==> config.mk <==
export PLATFORM = ihp-sg13g2
export DESIGN_NAME = out_fm_fifo_to_wmst_tile
export DESIGN_NICKNAME = d
export VERILOG_FILES = /design/src/rtl/out_fm_fifo_to_wmst_tile.sv
export SDC_FILE = /design/constraint.sdc
export NUM_CORES = 1
export LEC_CHECK = 0
export BUFFER_PORTS_ARGS = -buffer_cell sg13g2_buf_4
export CAP_MARGIN = 15
export CORE_MARGIN = 25
export CORE_UTILIZATION = 60
export CTS_CLUSTER_SIZE = 7
export DETAILED_ROUTE_END_ITERATION = 6
export GPL_ROUTABILITY_DRIVEN = 0
export GPL_TIMING_DRIVEN = 0
export PLACE_DENSITY = 0.95
export SLEW_MARGIN = 25
export SYNTH_ARGS = -nofsm -noshare
export SYNTH_HDL_FRONTEND = slang
export SYNTH_SLANG_ARGS = --single-unit
==> constraint.sdc <==
create_clock -name clk -period 3.3 [get_ports clk]
set_input_delay 0.33 -clock clk [delete_from_list [all_inputs] [get_ports clk]]
set_output_delay 0.33 -clock clk [all_outputs]
set_load 0.05 [all_outputs]
==> src/rtl/out_fm_fifo_to_wmst_tile.sv <==
// Output-feature-map store back end: drains the store FIFO, packs words into
// XDW-wide beats and issues Avalon write-master bursts of at most BLEN words.
module out_fm_fifo_to_wmst_tile #(
  parameter int AW   = 12,
  parameter int DW   = 32,
  parameter int XAW  = 32,
  parameter int XDW  = 128,
  parameter int CW   = 16,
  parameter int WCNT = XDW / DW,
  parameter int BLEN = 8
) (
  input  logic             clk,
  input  logic             rst,
  input  logic             store_trans_start,
  input  logic [XAW-1:0]   param_waddr,
  input  logic [AW-1:0]    param_iolen,
  output logic             store_trans_done,
  output logic             store_fifo_pop,
  input  logic [DW-1:0]    store_fifo_data,
  input  logic             store_fifo_empty,
  output logic             wmst_fixed_location,
  output logic [XAW-1:0]   wmst_write_base,
  output logic [CW-1:0]    wmst_write_length,
  output logic             wmst_go,
  input  logic             wmst_done,
  output logic             wmst_user_write_buffer,
  output logic [XDW-1:0]   wmst_user_buffer_data,
  input  logic             wmst_user_buffer_full
);

  localparam int LW = $clog2(WCNT + 1);

  typedef enum logic [2:0] {S_IDLE, S_GO, S_FILL, S_WAIT, S_DONE} state_t;

  state_t          state_reg, state_next;
  logic [XAW-1:0]  wbase_reg;
  logic [CW-1:0]   wlen_reg;
  logic [AW-1:0]   rem_reg;
  logic [AW-1:0]   bw_reg;
  logic [AW-1:0]   burst_left_reg;
  logic [LW-1:0]   pop_cnt_reg;
  logic [LW-1:0]   lane_cnt_reg;
  logic            pend_reg;
  logic [XDW-1:0]  beat_reg;
  logic            done_low_reg;
  logic            done_reg;

  logic [AW-1:0]   bw_calc;
  logic [AW-1:0]   rem_after;
  logic [LW-1:0]   beat_words;
  logic [LW-1:0]   lanes_now;
  logic            beat_ready;
  logic            pop;
  logic            push;
  logic [XDW-1:0]  lane_in;
  logic [XDW-1:0]  beat_cur;

  function automatic logic [AW-1:0] min_blen(input logic [AW-1:0] x);
    return (x < AW'(BLEN)) ? x : AW'(BLEN);
  endfunction

  function automatic logic [CW-1:0] len_bytes(input logic [AW-1:0] words);
    return CW'(words) << 2;
  endfunction

  assign bw_calc    = min_blen(rem_reg);
  assign rem_after  = rem_reg - bw_reg;
  assign beat_words = (burst_left_reg < AW'(WCNT)) ? burst_left_reg[LW-1:0] : LW'(WCNT);
  // The word popped last cycle counts toward the beat now, so a beat can be
  // pushed in the same cycle its final word arrives from the FIFO.
  assign lanes_now  = lane_cnt_reg + LW'(pend_reg);
  assign beat_ready = (state_reg == S_FILL) && (lanes_now == beat_words);
  assign pop        = (state_reg == S_FILL) && !store_fifo_empty &&
                      (pop_cnt_reg < beat_words) && !beat_ready;
  assign push       = beat_ready && !wmst_user_buffer_full;

  for (genvar gi = 0; gi < WCNT; gi++) begin : g_lane
    assign lane_in[gi*DW +: DW] = (pend_reg && lane_cnt_reg == LW'(gi)) ? store_fifo_data : '0;
  end

  assign beat_cur               = beat_reg | lane_in;
  assign store_fifo_pop         = pop;
  assign wmst_user_write_buffer = push;
  assign wmst_user_buffer_data  = beat_cur;
  assign wmst_write_base        = wbase_reg;
  assign wmst_write_length      = wlen_reg;
  assign wmst_fixed_location    = 1'b0;
  assign store_trans_done       = done_reg;

  always_comb begin
    state_next = state_reg;
    wmst_go    = 1'b0;
    case (state_reg)
      S_IDLE: if (store_trans_start) state_next = (param_iolen == '0) ? S_DONE : S_GO;
      S_GO: begin
        wmst_go    = 1'b1;
        state_next = S_FILL;
      end
      S_FILL: if (push && burst_left_reg == AW'(beat_words)) state_next = S_WAIT;
      S_WAIT: if (done_low_reg && wmst_done) state_next = (rem_after != '0) ? S_GO : S_DONE;
      S_DONE: state_next = S_IDLE;
      default: state_next = S_IDLE;
    endcase
  end

  always_ff @(posedge clk) begin
    if (rst) begin
      state_reg      <= S_IDLE;
      wbase_reg      <= '0;
      wlen_reg       <= '0;
      rem_reg        <= '0;
      bw_reg         <= '0;
      burst_left_reg <= '0;
      pop_cnt_reg    <= '0;
      lane_cnt_reg   <= '0;
      pend_reg       <= 1'b0;
      beat_reg       <= '0;
      done_low_reg   <= 1'b0;
      done_reg       <= 1'b0;
    end else begin
      state_reg <= state_next;
      done_reg  <= (state_reg == S_DONE);
      pend_reg  <= pop;
      case (state_reg)
        S_IDLE: begin
          if (store_trans_start) begin
            wbase_reg <= param_waddr;
            rem_reg   <= param_iolen;
            if (param_iolen != '0) wlen_reg <= len_bytes(min_blen(param_iolen));
          end
        end
        S_GO: begin
          bw_reg         <= bw_calc;
          burst_left_reg <= bw_calc;
          done_low_reg   <= 1'b0;
          pop_cnt_reg    <= '0;
          lane_cnt_reg   <= '0;
          beat_reg       <= '0;
        end
        S_FILL: begin
          if (push) begin
            beat_reg       <= '0;
            pop_cnt_reg    <= '0;
            lane_cnt_reg   <= '0;
            burst_left_reg <= burst_left_reg - AW'(beat_words);
          end else begin
            if (pop) pop_cnt_reg <= pop_cnt_reg + 1'b1;
            // Fold the arriving word in so it survives a full-buffer stall.
            if (pend_reg) begin
              beat_reg     <= beat_cur;
              lane_cnt_reg <= lane_cnt_reg + 1'b1;
            end
          end
        end
        S_WAIT: begin
          if (!wmst_done) done_low_reg <= 1'b1;
          if (done_low_reg && wmst_done) begin
            rem_reg   <= rem_after;
            wbase_reg <= wbase_reg + (XAW'(bw_reg) << 2);
            if (rem_after != '0) wlen_reg <= len_bytes(min_blen(rem_after));
          end
        end
        default: ;
      endcase
    end
  end

endmodule

==> results.tsv, run 1 <==
stage	metric	value	unit
outcome	outcome	finished clean	
route	DRC viols	0	
power_and_ir_drop	Leak Pwr	594.9	nW
synthesis	sequential-to-total area share from yosys stat	48.91	%
global_routing	GR Util All Layers	14.30	%
route	total routed wirelength	60500	um
finish	Layout Cells excl Fill	1842	
synthesis	syn_area_per_cell	16.22	um^2
job	Max-Cap Viols	0	
critical_path	Critical Path Start Type	register	
clocking	Hold Buf Count CTS	0	
synthesis	area of the mapped netlist	0.02043	mm^2
synthesis	Area contributors post-synth	dfrbpq_1 49%, a21o_1 8.5%, o21ai_1 7.1%, nor2_1 7.0%, a21oi_1 4.0%	
timing	crit share post-route	71.17	%
critical_path	r2r worst-path depth	13	
critical_path	Critical Path Start	lane_cnt_reg[1]	
floorplan	total core area	0.03336	mm^2
critical_path	maximum fanout along the worst path	8	
critical_path	register-to-register setup slack	950	ps
synthesis	number of synthesis warnings	1	
timing	Max-slew headroom	80.43	%
finish	share of cells above drive strength 1	20.20	%
clocking	Clock Latency Late Sink	290	ps
critical_path	cells along the critical path	buf_8, buf_1, nand3_1, nor2_1, mux4_1, nand3_1, nand2b_1, buf_4, buf_8, buf_1, buf_8, buf_1, nor2_1	
floorplan	Die Height	234.5	um
floorplan	row cnt	48	
timing	final number of max-transition violations	0	
power_and_ir_drop	Peak VDD IR	5732	uV
global_routing	number of global-route vias before repair	11512	
clocking	TritonCTS Buffers	39	
finish	Finished Cell Area	0.02787	mm^2
floorplan	Initial Util	61.25	%
route	1st-iter DRT viols	937	
global_routing	largest net degree at the start of global routing	9	
placement	placed instance count	1799	
route	post-route ant nets	0	
finish	n_diodes	0	
power_and_ir_drop	total power	7.895	mW
synthesis	post-synth cell types	38	
critical_path	Reg2Reg Capture Point	beat_reg[111]	
timing	Highest Clock Rate	425.8	MHz
timing	Hold Fails Final Rpt	0	
placement	IO buf count	249	
critical_path	Setup CP Type	reg2reg	
global_routing	first-pass GRT wire length	89010	um
clocking	clk sinks	204	
finish	Syn-to-layout area delta	36.38	%
route	routed len/inst	32.84	um
placement	dpl cell area	0.02615	mm^2
synthesis	instance count of the mapped netlist	1260	
global_routing	grt total ovfl	0	
clocking	H-tree levels	3	
floorplan	Die Wd	234.5	um
clocking	CTS tree	built	
critical_path	slowest stage cell, crit path	buf_1	
timing	fin crit period	2349	ps
timing	RSZ-0062 raised after global routing	no	
route	vias	11876	
floorplan	Die ar.	0.05501	mm^2
synthesis	top-area cell type share of the netlist area	48.91	%
critical_path	Setup crit end	beat_reg[111]	
critical_path	Worst R2R Start	lane_cnt_reg[1]	
clocking	cells resized by post-CTS repair	0	
critical_path	CP peak stage delay	280	ps
power_and_ir_drop	power per cell area	283.3	mW/mm^2
timing	Slew @ Worst Pin	490.7	ps
route	Via density	6.447	
clocking	Max Buffers Root-to-Sink	3	
critical_path	worst path arrival time	2500	ps
timing	final setup vio count	0	
timing	pins over their fanout limit	0	
finish	max FFs per register	128	
timing	Setup TNS	0	ps
route	1st-pass router iterations	5	
clocking	CTS root buffer	buf_8	
finish	Final #Nets	1922	
critical_path	critical path capture point type	register	
critical_path	Critical Path RT	3460	ps
clocking	Clock transition at path regs	30	ps
clocking	Post-CTS Setup Inserts	0	
min_path	worst min path class	in2reg	
placement	post-DP HPWL	46250	um
global_routing	antenna violations before repair	0	
floorplan	IO Count	263	
synthesis	dominant cell type by area after synthesis	dfrbpq_1	
timing	Max Clock Skew	9.790	ps
floorplan	tap cells	0	
synthesis	Synth Register Bits	204	
==> through the flow <==
step	utilization, %	setup WS (ps)	hold slack (ps)
floorplan	-	1756	260.7
global placement	76.77	1639	268.8
detailed placement	78.40	1024	274.1
CTS	83.54	929.9	208.1
global route	83.54	769.8	206.7
finish	83.54	951.3	219.9
==> Yosys cell counts (all sizes together) <==
| cell | count |
|---|---|
| nand4 | 15 |
| and3 | 7 |
| nand2b | 34 |
| and4 | 8 |
| nand3b | 1 |
| a22oi | 14 |
| or2 | 10 |
| xor2 | 3 |
| nor2 | 198 |
| tielo | 1 |
| nor2b | 10 |
| dfrbpq | 204 |
| mux4 | 1 |
| nor4 | 18 |
| inv | 30 |
| o21ai | 161 |
| nor3 | 33 |
| mux2 | 11 |
| nand3 | 26 |
| a21oi | 91 |
| buf | 125 |
| or4 | 7 |
| tiehi | 1 |
| or3 | 6 |
| xnor2 | 17 |
| a21o | 137 |
| and2 | 17 |
| a221oi | 24 |
| nand2 | 50 |
==> report_power, final <==
part / total, mW / switching (mW) / internal [mW]
Combinational: 1.76 / 1.10 / 0.654
Sequential: 3.68 / 0.103 / 3.58
Clock: 2.45 / 0.804 / 1.65
==> logic make-up (layout without fill, tap and decap cells) <==
| kind of cell | Yosys count | after routing | synth area share [%] |
|---|---|---|---|
| and+or+nand+nor | 440 | 440 | 18.93 |
| AOI/OAI and AO/OA | 427 | 427 | 22.18 |
| DFF | 204 | 204 | 48.91 |
| buffers and inverters | 155 | 522 | 7.317 |
| xor gates and xnor gates | 20 | 20 | 1.421 |
| muxes | 12 | 12 | 1.163 |
| other | 2 | 217 | 0.07104 |
==> worst max-delay path: cells and delay by family, from the launching register on <==
family,cells,cell delay (ps)
buf+inv,7,1130
simple gates,5,680
mux,1,210
flops,1,180
==> cells in the final DEF, fill, tap and decap left out, types with 2 or more instances in the layout <==
cell,count
nand2_1,47
nand3_1,26
a21o_1,137
and4_1,8
or2_1,10
mux2_1,11
xnor2_1,17
tiehi,204
or3_1,6
or4_1,7
nor2b_2,2
nor2b_1,8
buf_16,33
nor3_2,6
xor2_1,3
and3_1,7
o21ai_1,161
buf_8,25
nand2b_1,34
a22oi_1,14
and2_1,17
nor4_1,12
nand2_2,3
dfrbpq_1,204
tielo,13
inv_1,31
nor3_1,27
nand4_1,15
buf_2,30
nor4_2,6
nor2_1,196
buf_1,139
a221oi_1,24
a21oi_1,90
buf_4,264
nor2_2,2
==> how the worst min path moves through the flow <==
| stage | from | endpoint | cells past startpoint |
|---|---|---|---|
| after detailed placement | beat_reg[97] | beat_reg[97] | 2 |
| after CTS | param_waddr[1] | wmst_write_base[1] | 3 |
| final | param_waddr[1] | wmst_write_base[1] | 3 |
| after global placement | beat_reg[117] | beat_reg[117] | 2 |
| after floorplan | beat_reg[100] | beat_reg[100] | 2 |
| after global routing | param_waddr[1] | wmst_write_base[1] | 3 |
==> routing by layer <==
layer | part of all wire [%] | global-route usage [%] | wire [um] | up-vias
Metal1 | - | - | - | 5512
Metal2 | 50 | 37.34 | 30450 | 5637
Metal3 | 42 | 20.81 | 25140 | 716
Metal4 | 8.0 | 0.9378 | 4830 | 11
Metal5 | 0.13 | 0 | 80 | -
==> area by class of cell <==
cell class / count / area, um^2
Sequential cell: 204 / 9994
Multi-Input combinational cell: 899 / 8929
Fill cell: 1138 / 5490
Timing Repair Buffer: 324 / 4159
Clock buffer: 42 / 1709
Tie cell: 217 / 1575
Buffer: 125 / 1332
Inverter: 30 / 163.3
Clock inverter: 1 / 5.443
(Power assumes the default switching activity.)
==> inputs of run 2 (changes only) <==
--- a/config.mk
+++ b/config.mk
@@ -5,15 +5,16 @@
 export SDC_FILE = /design/constraint.sdc
 export NUM_CORES = 1
 export LEC_CHECK = 0
+export ABC_AREA = 1
 export BUFFER_PORTS_ARGS = -buffer_cell sg13g2_buf_4
 export CAP_MARGIN = 15
 export CORE_MARGIN = 25
-export CORE_UTILIZATION = 60
+export CORE_UTILIZATION = 49
 export CTS_CLUSTER_SIZE = 7
 export DETAILED_ROUTE_END_ITERATION = 6
 export GPL_ROUTABILITY_DRIVEN = 0
 export GPL_TIMING_DRIVEN = 0
-export PLACE_DENSITY = 0.95
+export PLACE_DENSITY = 0.85
 export SLEW_MARGIN = 25
 export SYNTH_ARGS = -nofsm -noshare
 export SYNTH_HDL_FRONTEND = slang
==> constraint.sdc (replaced) <==
create_clock -name clk -period 1.95 [get_ports clk]
set_input_delay 0.195 -clock clk [delete_from_list [all_inputs] [get_ports clk]]
set_output_delay 0.195 -clock clk [all_outputs]
set_load 0.05 [all_outputs]
==> results.tsv, run 2 <==
stage	metric	value	unit
floorplan	Die Height	248.2	um
power_and_ir_drop	Peak VDD IR	13000	uV
timing	Max-slew headroom	86.30	%
finish	commonest non-fill, non-tap cell in the layout	buf_4	
placement	placed instance count	1811	
critical_path	worst path arrival time	2550	ps
synthesis	largest family of logic cells by synthesized area	compound AO/OA/AOI/OAI gates	
power_and_ir_drop	Leak Pwr	845.1	nW
finish	Syn-to-layout area delta	57.29	%
min_path	min-delay src	param_waddr[1]	
synthesis	XOR/XNOR share of the synthesized area	2.337	%
synthesis	Synth Register Bits	204	
route	1st-pass router iterations	4	
critical_path	CP dominant cell by count	nor2_2	
critical_path	critical path capture point type	register	
placement	setup slack after placement	-1397	ps
synthesis	most common cell in the netlist	dfrbpq_1	
critical_path	maximum fanout along the worst path	4	
global_routing	number of global-route vias before repair	11109	
critical_path	CP peak stage delay	190	ps
synthesis	post-synth cell types	31	
synthesis	number of synthesis warnings	1	
synthesis	top_reg_cell synth	dfrbpq_1	
critical_path	Reg2Reg Capture Point	burst_left_reg[10]	
timing	Setup TNS	-54960	ps
route	total routed wirelength	60160	um
synthesis	mux cell area share after synthesis	0	%
placement	IO buf count	248	
timing	crit share post-route	121.6	%
global_routing	antenna violations before repair	0	
synthesis	compound-cell area share of the yosys netlist	22.74	%
placement	post-DP HPWL	43740	um
route	DRC viols	0	
timing	final number of max-transition violations	0	
floorplan	tap cells	0	
synthesis	sequential-to-total area share from yosys stat	51.90	%
floorplan	Die Wd	248.2	um
synthesis	instance count of the mapped netlist	1282	
route	1st-iter DRT viols	812	
critical_path	slowest stage cell, crit path	dfrbpq_2	
critical_path	Setup CP Type	reg2reg	
finish	share of cells above drive strength 1	30.57	%
timing	final setup vio count	167	
min_path	Endpoint, Worst Hold	wmst_write_base[1]	
power_and_ir_drop	power share of the clock group	23.6	%
global_routing	grt total ovfl	0	
clocking	CTS tree	built	
floorplan	Initial Util	49.54	%
synthesis	list of most frequent post-synthesis cells	204 x dfrbpq_1, 203 x o21ai_1, 187 x nor2_1	
route	WL Metal3	25280	um
clocking	CTS root buffer	buf_8	
route	WL Metal4	4406	um
timing	Slew @ Worst Pin	343.4	ps
route	Via density	5.792	
min_path	worst min path class	in2reg	
job	Max-Cap Viols	0	
timing	Highest Clock Rate	421.7	MHz
finish	most frequent cells in the layout	252 x buf_4, 204 x tiehi, 203 x o21ai_1	
timing	fin crit period	2371	ps
finish	max FFs per register	128	
timing	pins over their fanout limit	0	
timing	Hold Fails Final Rpt	0	
global_routing	largest net degree at the start of global routing	9	
global_routing	GR Util All Layers	12.26	%
synthesis	syn_area_per_cell	15.02	um^2
power_and_ir_drop	P_sw	5.173	mW
synthesis	dominant cell type by area after synthesis	dfrbpq_1	
outcome	failing checks	negative setup slack	
power_and_ir_drop	total power	17.64	mW
clocking	H-tree levels	3	
timing	RSZ-0062 raised after global routing	yes	
timing	Max Clock Skew	10.70	ps
finish	Layout Cells excl Fill	1979	
clocking	Clock transition at path regs	20	ps
floorplan	row cnt	52	
critical_path	Worst R2R Start	burst_left_reg[9]	
critical_path	cells along the critical path	nor4_2, buf_1, and4_1, nand2_2, nor2_2, inv_2, nor2_2, xnor2_1, nand4_1, buf_2, nor2_2, nor2_2, nor2_2, buf_8, buf_16, buf_16, nand2_2, inv_2, nand2_2, nor3_2, and3_1, nor3_2	
outcome	outcome	complete, but fails checks	
route	Metal2 Wirelength	30450	um
synthesis	top-area cell type share of the netlist area	51.90	%
floorplan	IO Count	263	
power_and_ir_drop	Power Internal	12.46	mW
critical_path	Critical Path RT	2130	ps
route	top layer in use	Metal5	
route	vias	11463	
clocking	Max Buffers Root-to-Sink	3	
finish	Final Util	77.92	%
timing	hold_ws	91.88	ps
global_routing	first-pass GRT wire length	85870	um
route	routed len/inst	30.40	um
timing	fin worst setup slack	-421.2	ps
power_and_ir_drop	sw frac	29.33	%
critical_path	Critical Path Start Type	register	
route	post-route ant nets	0	
synthesis	simple-gate share of the synthesized area	15.39	%
floorplan	Die ar.	0.06162	mm^2
clocking	TritonCTS Buffers	39	
min_path	Hold Crit Depth	3	
clocking	Clock Latency Late Sink	300	ps
synthesis	Area contributors post-synth	dfrbpq_1 52%, o21ai_1 9.6%, nor2_1 7.0%, a21o_1 6.3%, a21oi_1 6.3%	
power_and_ir_drop	sequential power share	38.0	%
critical_path	register-to-register setup slack	-420	ps
placement	dpl cell area	0.02588	mm^2
clocking	clk sinks	204	
power_and_ir_drop	power per cell area	582.3	mW/mm^2
floorplan	total core area	0.03887	mm^2
finish	n_diodes	0	
critical_path	r2r worst-path depth	22	
finish	Finished Cell Area	0.03029	mm^2
power_and_ir_drop	Gate power share	38.3	%
synthesis	area of the mapped netlist	0.01926	mm^2
finish	Final #Nets	2057	
## run 2: changes by cell type in the layout (fill, tap and decap cells not counted), sizes merged, moves of 21 or more
cell	before	now
buf	491	568
nand2b	34	9
nand2	50	92
o21ai	161	203
inv	31	145
a21oi	91	135
a21o	137	96
a221oi	24	3
## run 2: worst max path at each step
stage / start / end / slack, ps / cells past startpoint
after detailed placement: burst_left_reg[10] / beat_reg[93] / -1400 / 21
after CTS: bw_reg[0] / wmst_write_base[31] / -460 / 20
after global routing: burst_left_reg[9] / burst_left_reg[9] / -580 / 22
after floorplan: wmst_write_base[2] / wmst_write_base[31] / -440 / 18
final: burst_left_reg[9] / burst_left_reg[10] / -420 / 22
after global placement: bw_reg[0] / wmst_write_base[31] / -780 / 19
## run 2: cells by family (layout without fill, tap and decap cells)
kind of cell              Yosys count  in the layout
and+or+nand+nor                   373            373
DFF                               204            204
other                               2            217
AOI/OAI and AO/OA                 441            441
xor gates and xnor gates           31             31
buffers and inverters             231            713
## run 2: what timing repair did
action	4_1_cts	5_1_grt
resized for setup	151	99
endpoints found under the setup margin	212	278
pin swaps	29	41
hold buffers	0	0
setup buffers	127	47
cloned	0	0
## run 2: final cells by class
cell class,instances,area (um^2)
plain buffers,82,1087
clock buffers,44,1724
clock inverters,1,5.443
fillers,1458,8584
inverters,144,832.8
multi-input cells,845,8542
flip-flops and latches,204,10010
tie cells,217,1575
repair buffers,442,6510
## run 2: power by group through the flow
stage	combinational [mW]	sequential [mW]	clock [mW]
finish	6.76	6.71	4.17
global route	7.15	6.75	4.34
CTS	6.10	6.69	4.16
detailed placement	4.57	6.73	0
global placement	4.27	6.71	0
floorplan	2.72	7.08	0
## run 2: critical path: cells and delay by family (launching register included)
kind / cells / cell delay (ps)
flip-flops: 1 / 190
buffers and inverters: 7 / 560
XOR/XNOR: 1 / 100
AND/OR/NAND/NOR: 14 / 1410
## run 2: per-layer routing
metal	GRT usage [%]	vias to the layer above
Metal1	-	5590
Metal5	0	-
Metal3	18.62	539
Metal4	0.9630	6
Metal2	30.86	5328
==> inputs of run 3 (changes only) <==
--- a/config.mk
+++ b/config.mk
@@ -8,7 +8,6 @@
 export ABC_AREA = 1
 export BUFFER_PORTS_ARGS = -buffer_cell sg13g2_buf_4
 export CAP_MARGIN = 15
-export CORE_MARGIN = 25
 export CORE_UTILIZATION = 49
 export CTS_CLUSTER_SIZE = 7
 export DETAILED_ROUTE_END_ITERATION = 6
==> results.tsv, run 3 (same netlist as run 2, synthesis figures left out) <==
stage	metric	value	unit
placement	setup slack after placement	-1303	ps
clocking	Max Buffers Root-to-Sink	3	
finish	Syn-to-layout area delta	59.77	%
finish	n_diodes	0	
route	Via density	5.939	
critical_path	maximum fanout along the worst path	2	
job	Max-Cap Viols	0	
critical_path	Critical Path Start Type	register	
critical_path	Critical Path Start	bw_reg[0]	
critical_path	CP peak stage delay	210	ps
outcome	failing checks	negative setup slack	
finish	max FFs per register	128	
clocking	CTS root buffer	buf_8	
placement	placed instance count	1811	
placement	IO buf count	248	
critical_path	Worst Path Buf+Inv	21	
route	DRC viols	0	
critical_path	critical path capture point type	register	
clocking	H-tree levels	3	
timing	final setup vio count	168	
timing	final number of max-transition violations	0	
timing	Setup TNS	-65420	ps
finish	share of cells above drive strength 1	31.32	%
floorplan	total core area	0.03887	mm^2
floorplan	Die Height	233.2	um
timing	Hold Fails Final Rpt	0	
critical_path	Critical Path RT	2110	ps
min_path	worst min path class	in2reg	
route	routed len/inst	30.70	um
power_and_ir_drop	power per cell area	590.5	mW/mm^2
route	1st-pass router iterations	5	
clocking	clk sinks	204	
critical_path	Crit path max-delay family	buffers and inverters	
floorplan	Initial Util	49.54	%
floorplan	row cnt	52	
timing	pins over their fanout limit	0	
clocking	Clock transition at path regs	30	ps
global_routing	GR Util All Layers	13.93	%
timing	fin worst setup slack	-537.6	ps
finish	Layout Cells excl Fill	2015	
timing	RSZ-0062 raised after global routing	yes	
finish	most frequent cells in the layout	255 x buf_4, 210 x buf_1, 204 x tiehi	
timing	crit share post-route	127.6	%
power_and_ir_drop	Peak VDD IR	12910	uV
timing	Highest Clock Rate	402.0	MHz
finish	Final #Nets	2093	
clocking	Clock Latency Late Sink	290	ps
critical_path	Worst R2R Start	bw_reg[0]	
placement	post-DP HPWL	42000	um
floorplan	Die ar.	0.05440	mm^2
finish	commonest non-fill, non-tap cell in the layout	buf_4	
clocking	CTS tree	built	
global_routing	number of global-route vias before repair	11437	
finish	Multi-input gate area	0.008608	mm^2
critical_path	slowest stage cell, crit path	o21ai_1	
timing	Slew @ Worst Pin	323.2	ps
route	1st-iter DRT viols	993	
floorplan	tap cells	0	
global_routing	antenna violations before repair	0	
timing	Max Clock Skew	9.302	ps
critical_path	worst path arrival time	2650	ps
finish	fill count	1417	
finish	Reg area	0.01001	mm^2
timing	fin crit period	2488	ps
timing	Max-slew headroom	87.11	%
route	total routed wirelength	61870	um
global_routing	first-pass GRT wire length	87070	um
min_path	min-delay src	param_waddr[0]	
route	vias	11968	
floorplan	IO Count	263	
floorplan	Die Wd	233.2	um
global_routing	grt total ovfl	0	
power_and_ir_drop	Leak Pwr	825.6	nW
route	post-route ant nets	0	
timing	hold_ws	102.3	ps
global_routing	largest net degree at the start of global routing	9	
clocking	TritonCTS Buffers	39	
outcome	outcome	complete, but fails checks	
critical_path	CP dominant cell by count	buf_1	
critical_path	Setup CP Type	reg2reg	
## run 3: changes by cell type in the layout (fill, tap and decap cells not counted), sizes merged
cell | previous run | this run
buf | 568 | 604
## run 3: worst register-to-register path: cells and delay by family, from the launching register on
family	cells	stage delay (ps)
and+or+nand+nor	4	280
AOI/OAI and AO/OA	2	290
buffers and inverters	21	1490
DFF	1	200
xor gates and xnor gates	1	100
## run 3: worst paths after layout
| path | end | cells past startpoint | slack [ps] |
|---|---|---|---|
| max | wmst_write_base[5] | 28 | -540 |
| min | wmst_write_base[0] | 3 | 100 |
| max reg2reg | wmst_write_base[5] | 28 | -540 |
| min reg2reg | burst_left_reg[9] | 1 | 300 |
## run 3: layer usage
layer   up-vias  global-route usage [%]  wire length [um]
Metal1     5638                       -                 -
Metal2     5562                   36.11             30680
Metal3      753                   20.09             25140
Metal4       15                   1.411              6000
Metal5        -                       0                52
## run 3: stage by stage
stage	cell area (um^2)	power (mW)	util (%)
2_1_floorplan	21800	9.794	-
3_3_place_gp	25400	10.96	65.34
3_5_place_dp	25880	11.28	66.57
4_1_cts	29900	17.05	76.93
5_1_grt	30770	18.76	79.14
6_report	30770	18.17	79.14
## run 3: timing repair
item	4_1_cts	5_1_grt
endpoints found under the setup margin	218	293
gates resized for setup	155	129
pin swaps	29	46
cloned	0	0
setup buffers	183	73
hold buffers	0	0
## run 3: final cells by class
cell class / count / area share [%]
Sequential cell: 204 / 32.54
Multi-Input combinational cell: 845 / 27.98
Timing Repair Buffer: 480 / 22.71
Clock buffer: 44 / 5.603
Tie cell: 217 / 5.119
Buffer: 80 / 3.320
Inverter: 144 / 2.713
Clock inverter: 1 / 0.01769
## run 3: power by group
| part | internal (mW) | switching [mW] |
|---|---|---|
| Sequential | 6.37 | 0.356 |
| Combinational | 3.56 | 3.70 |
| Clock | 2.80 | 1.38 |
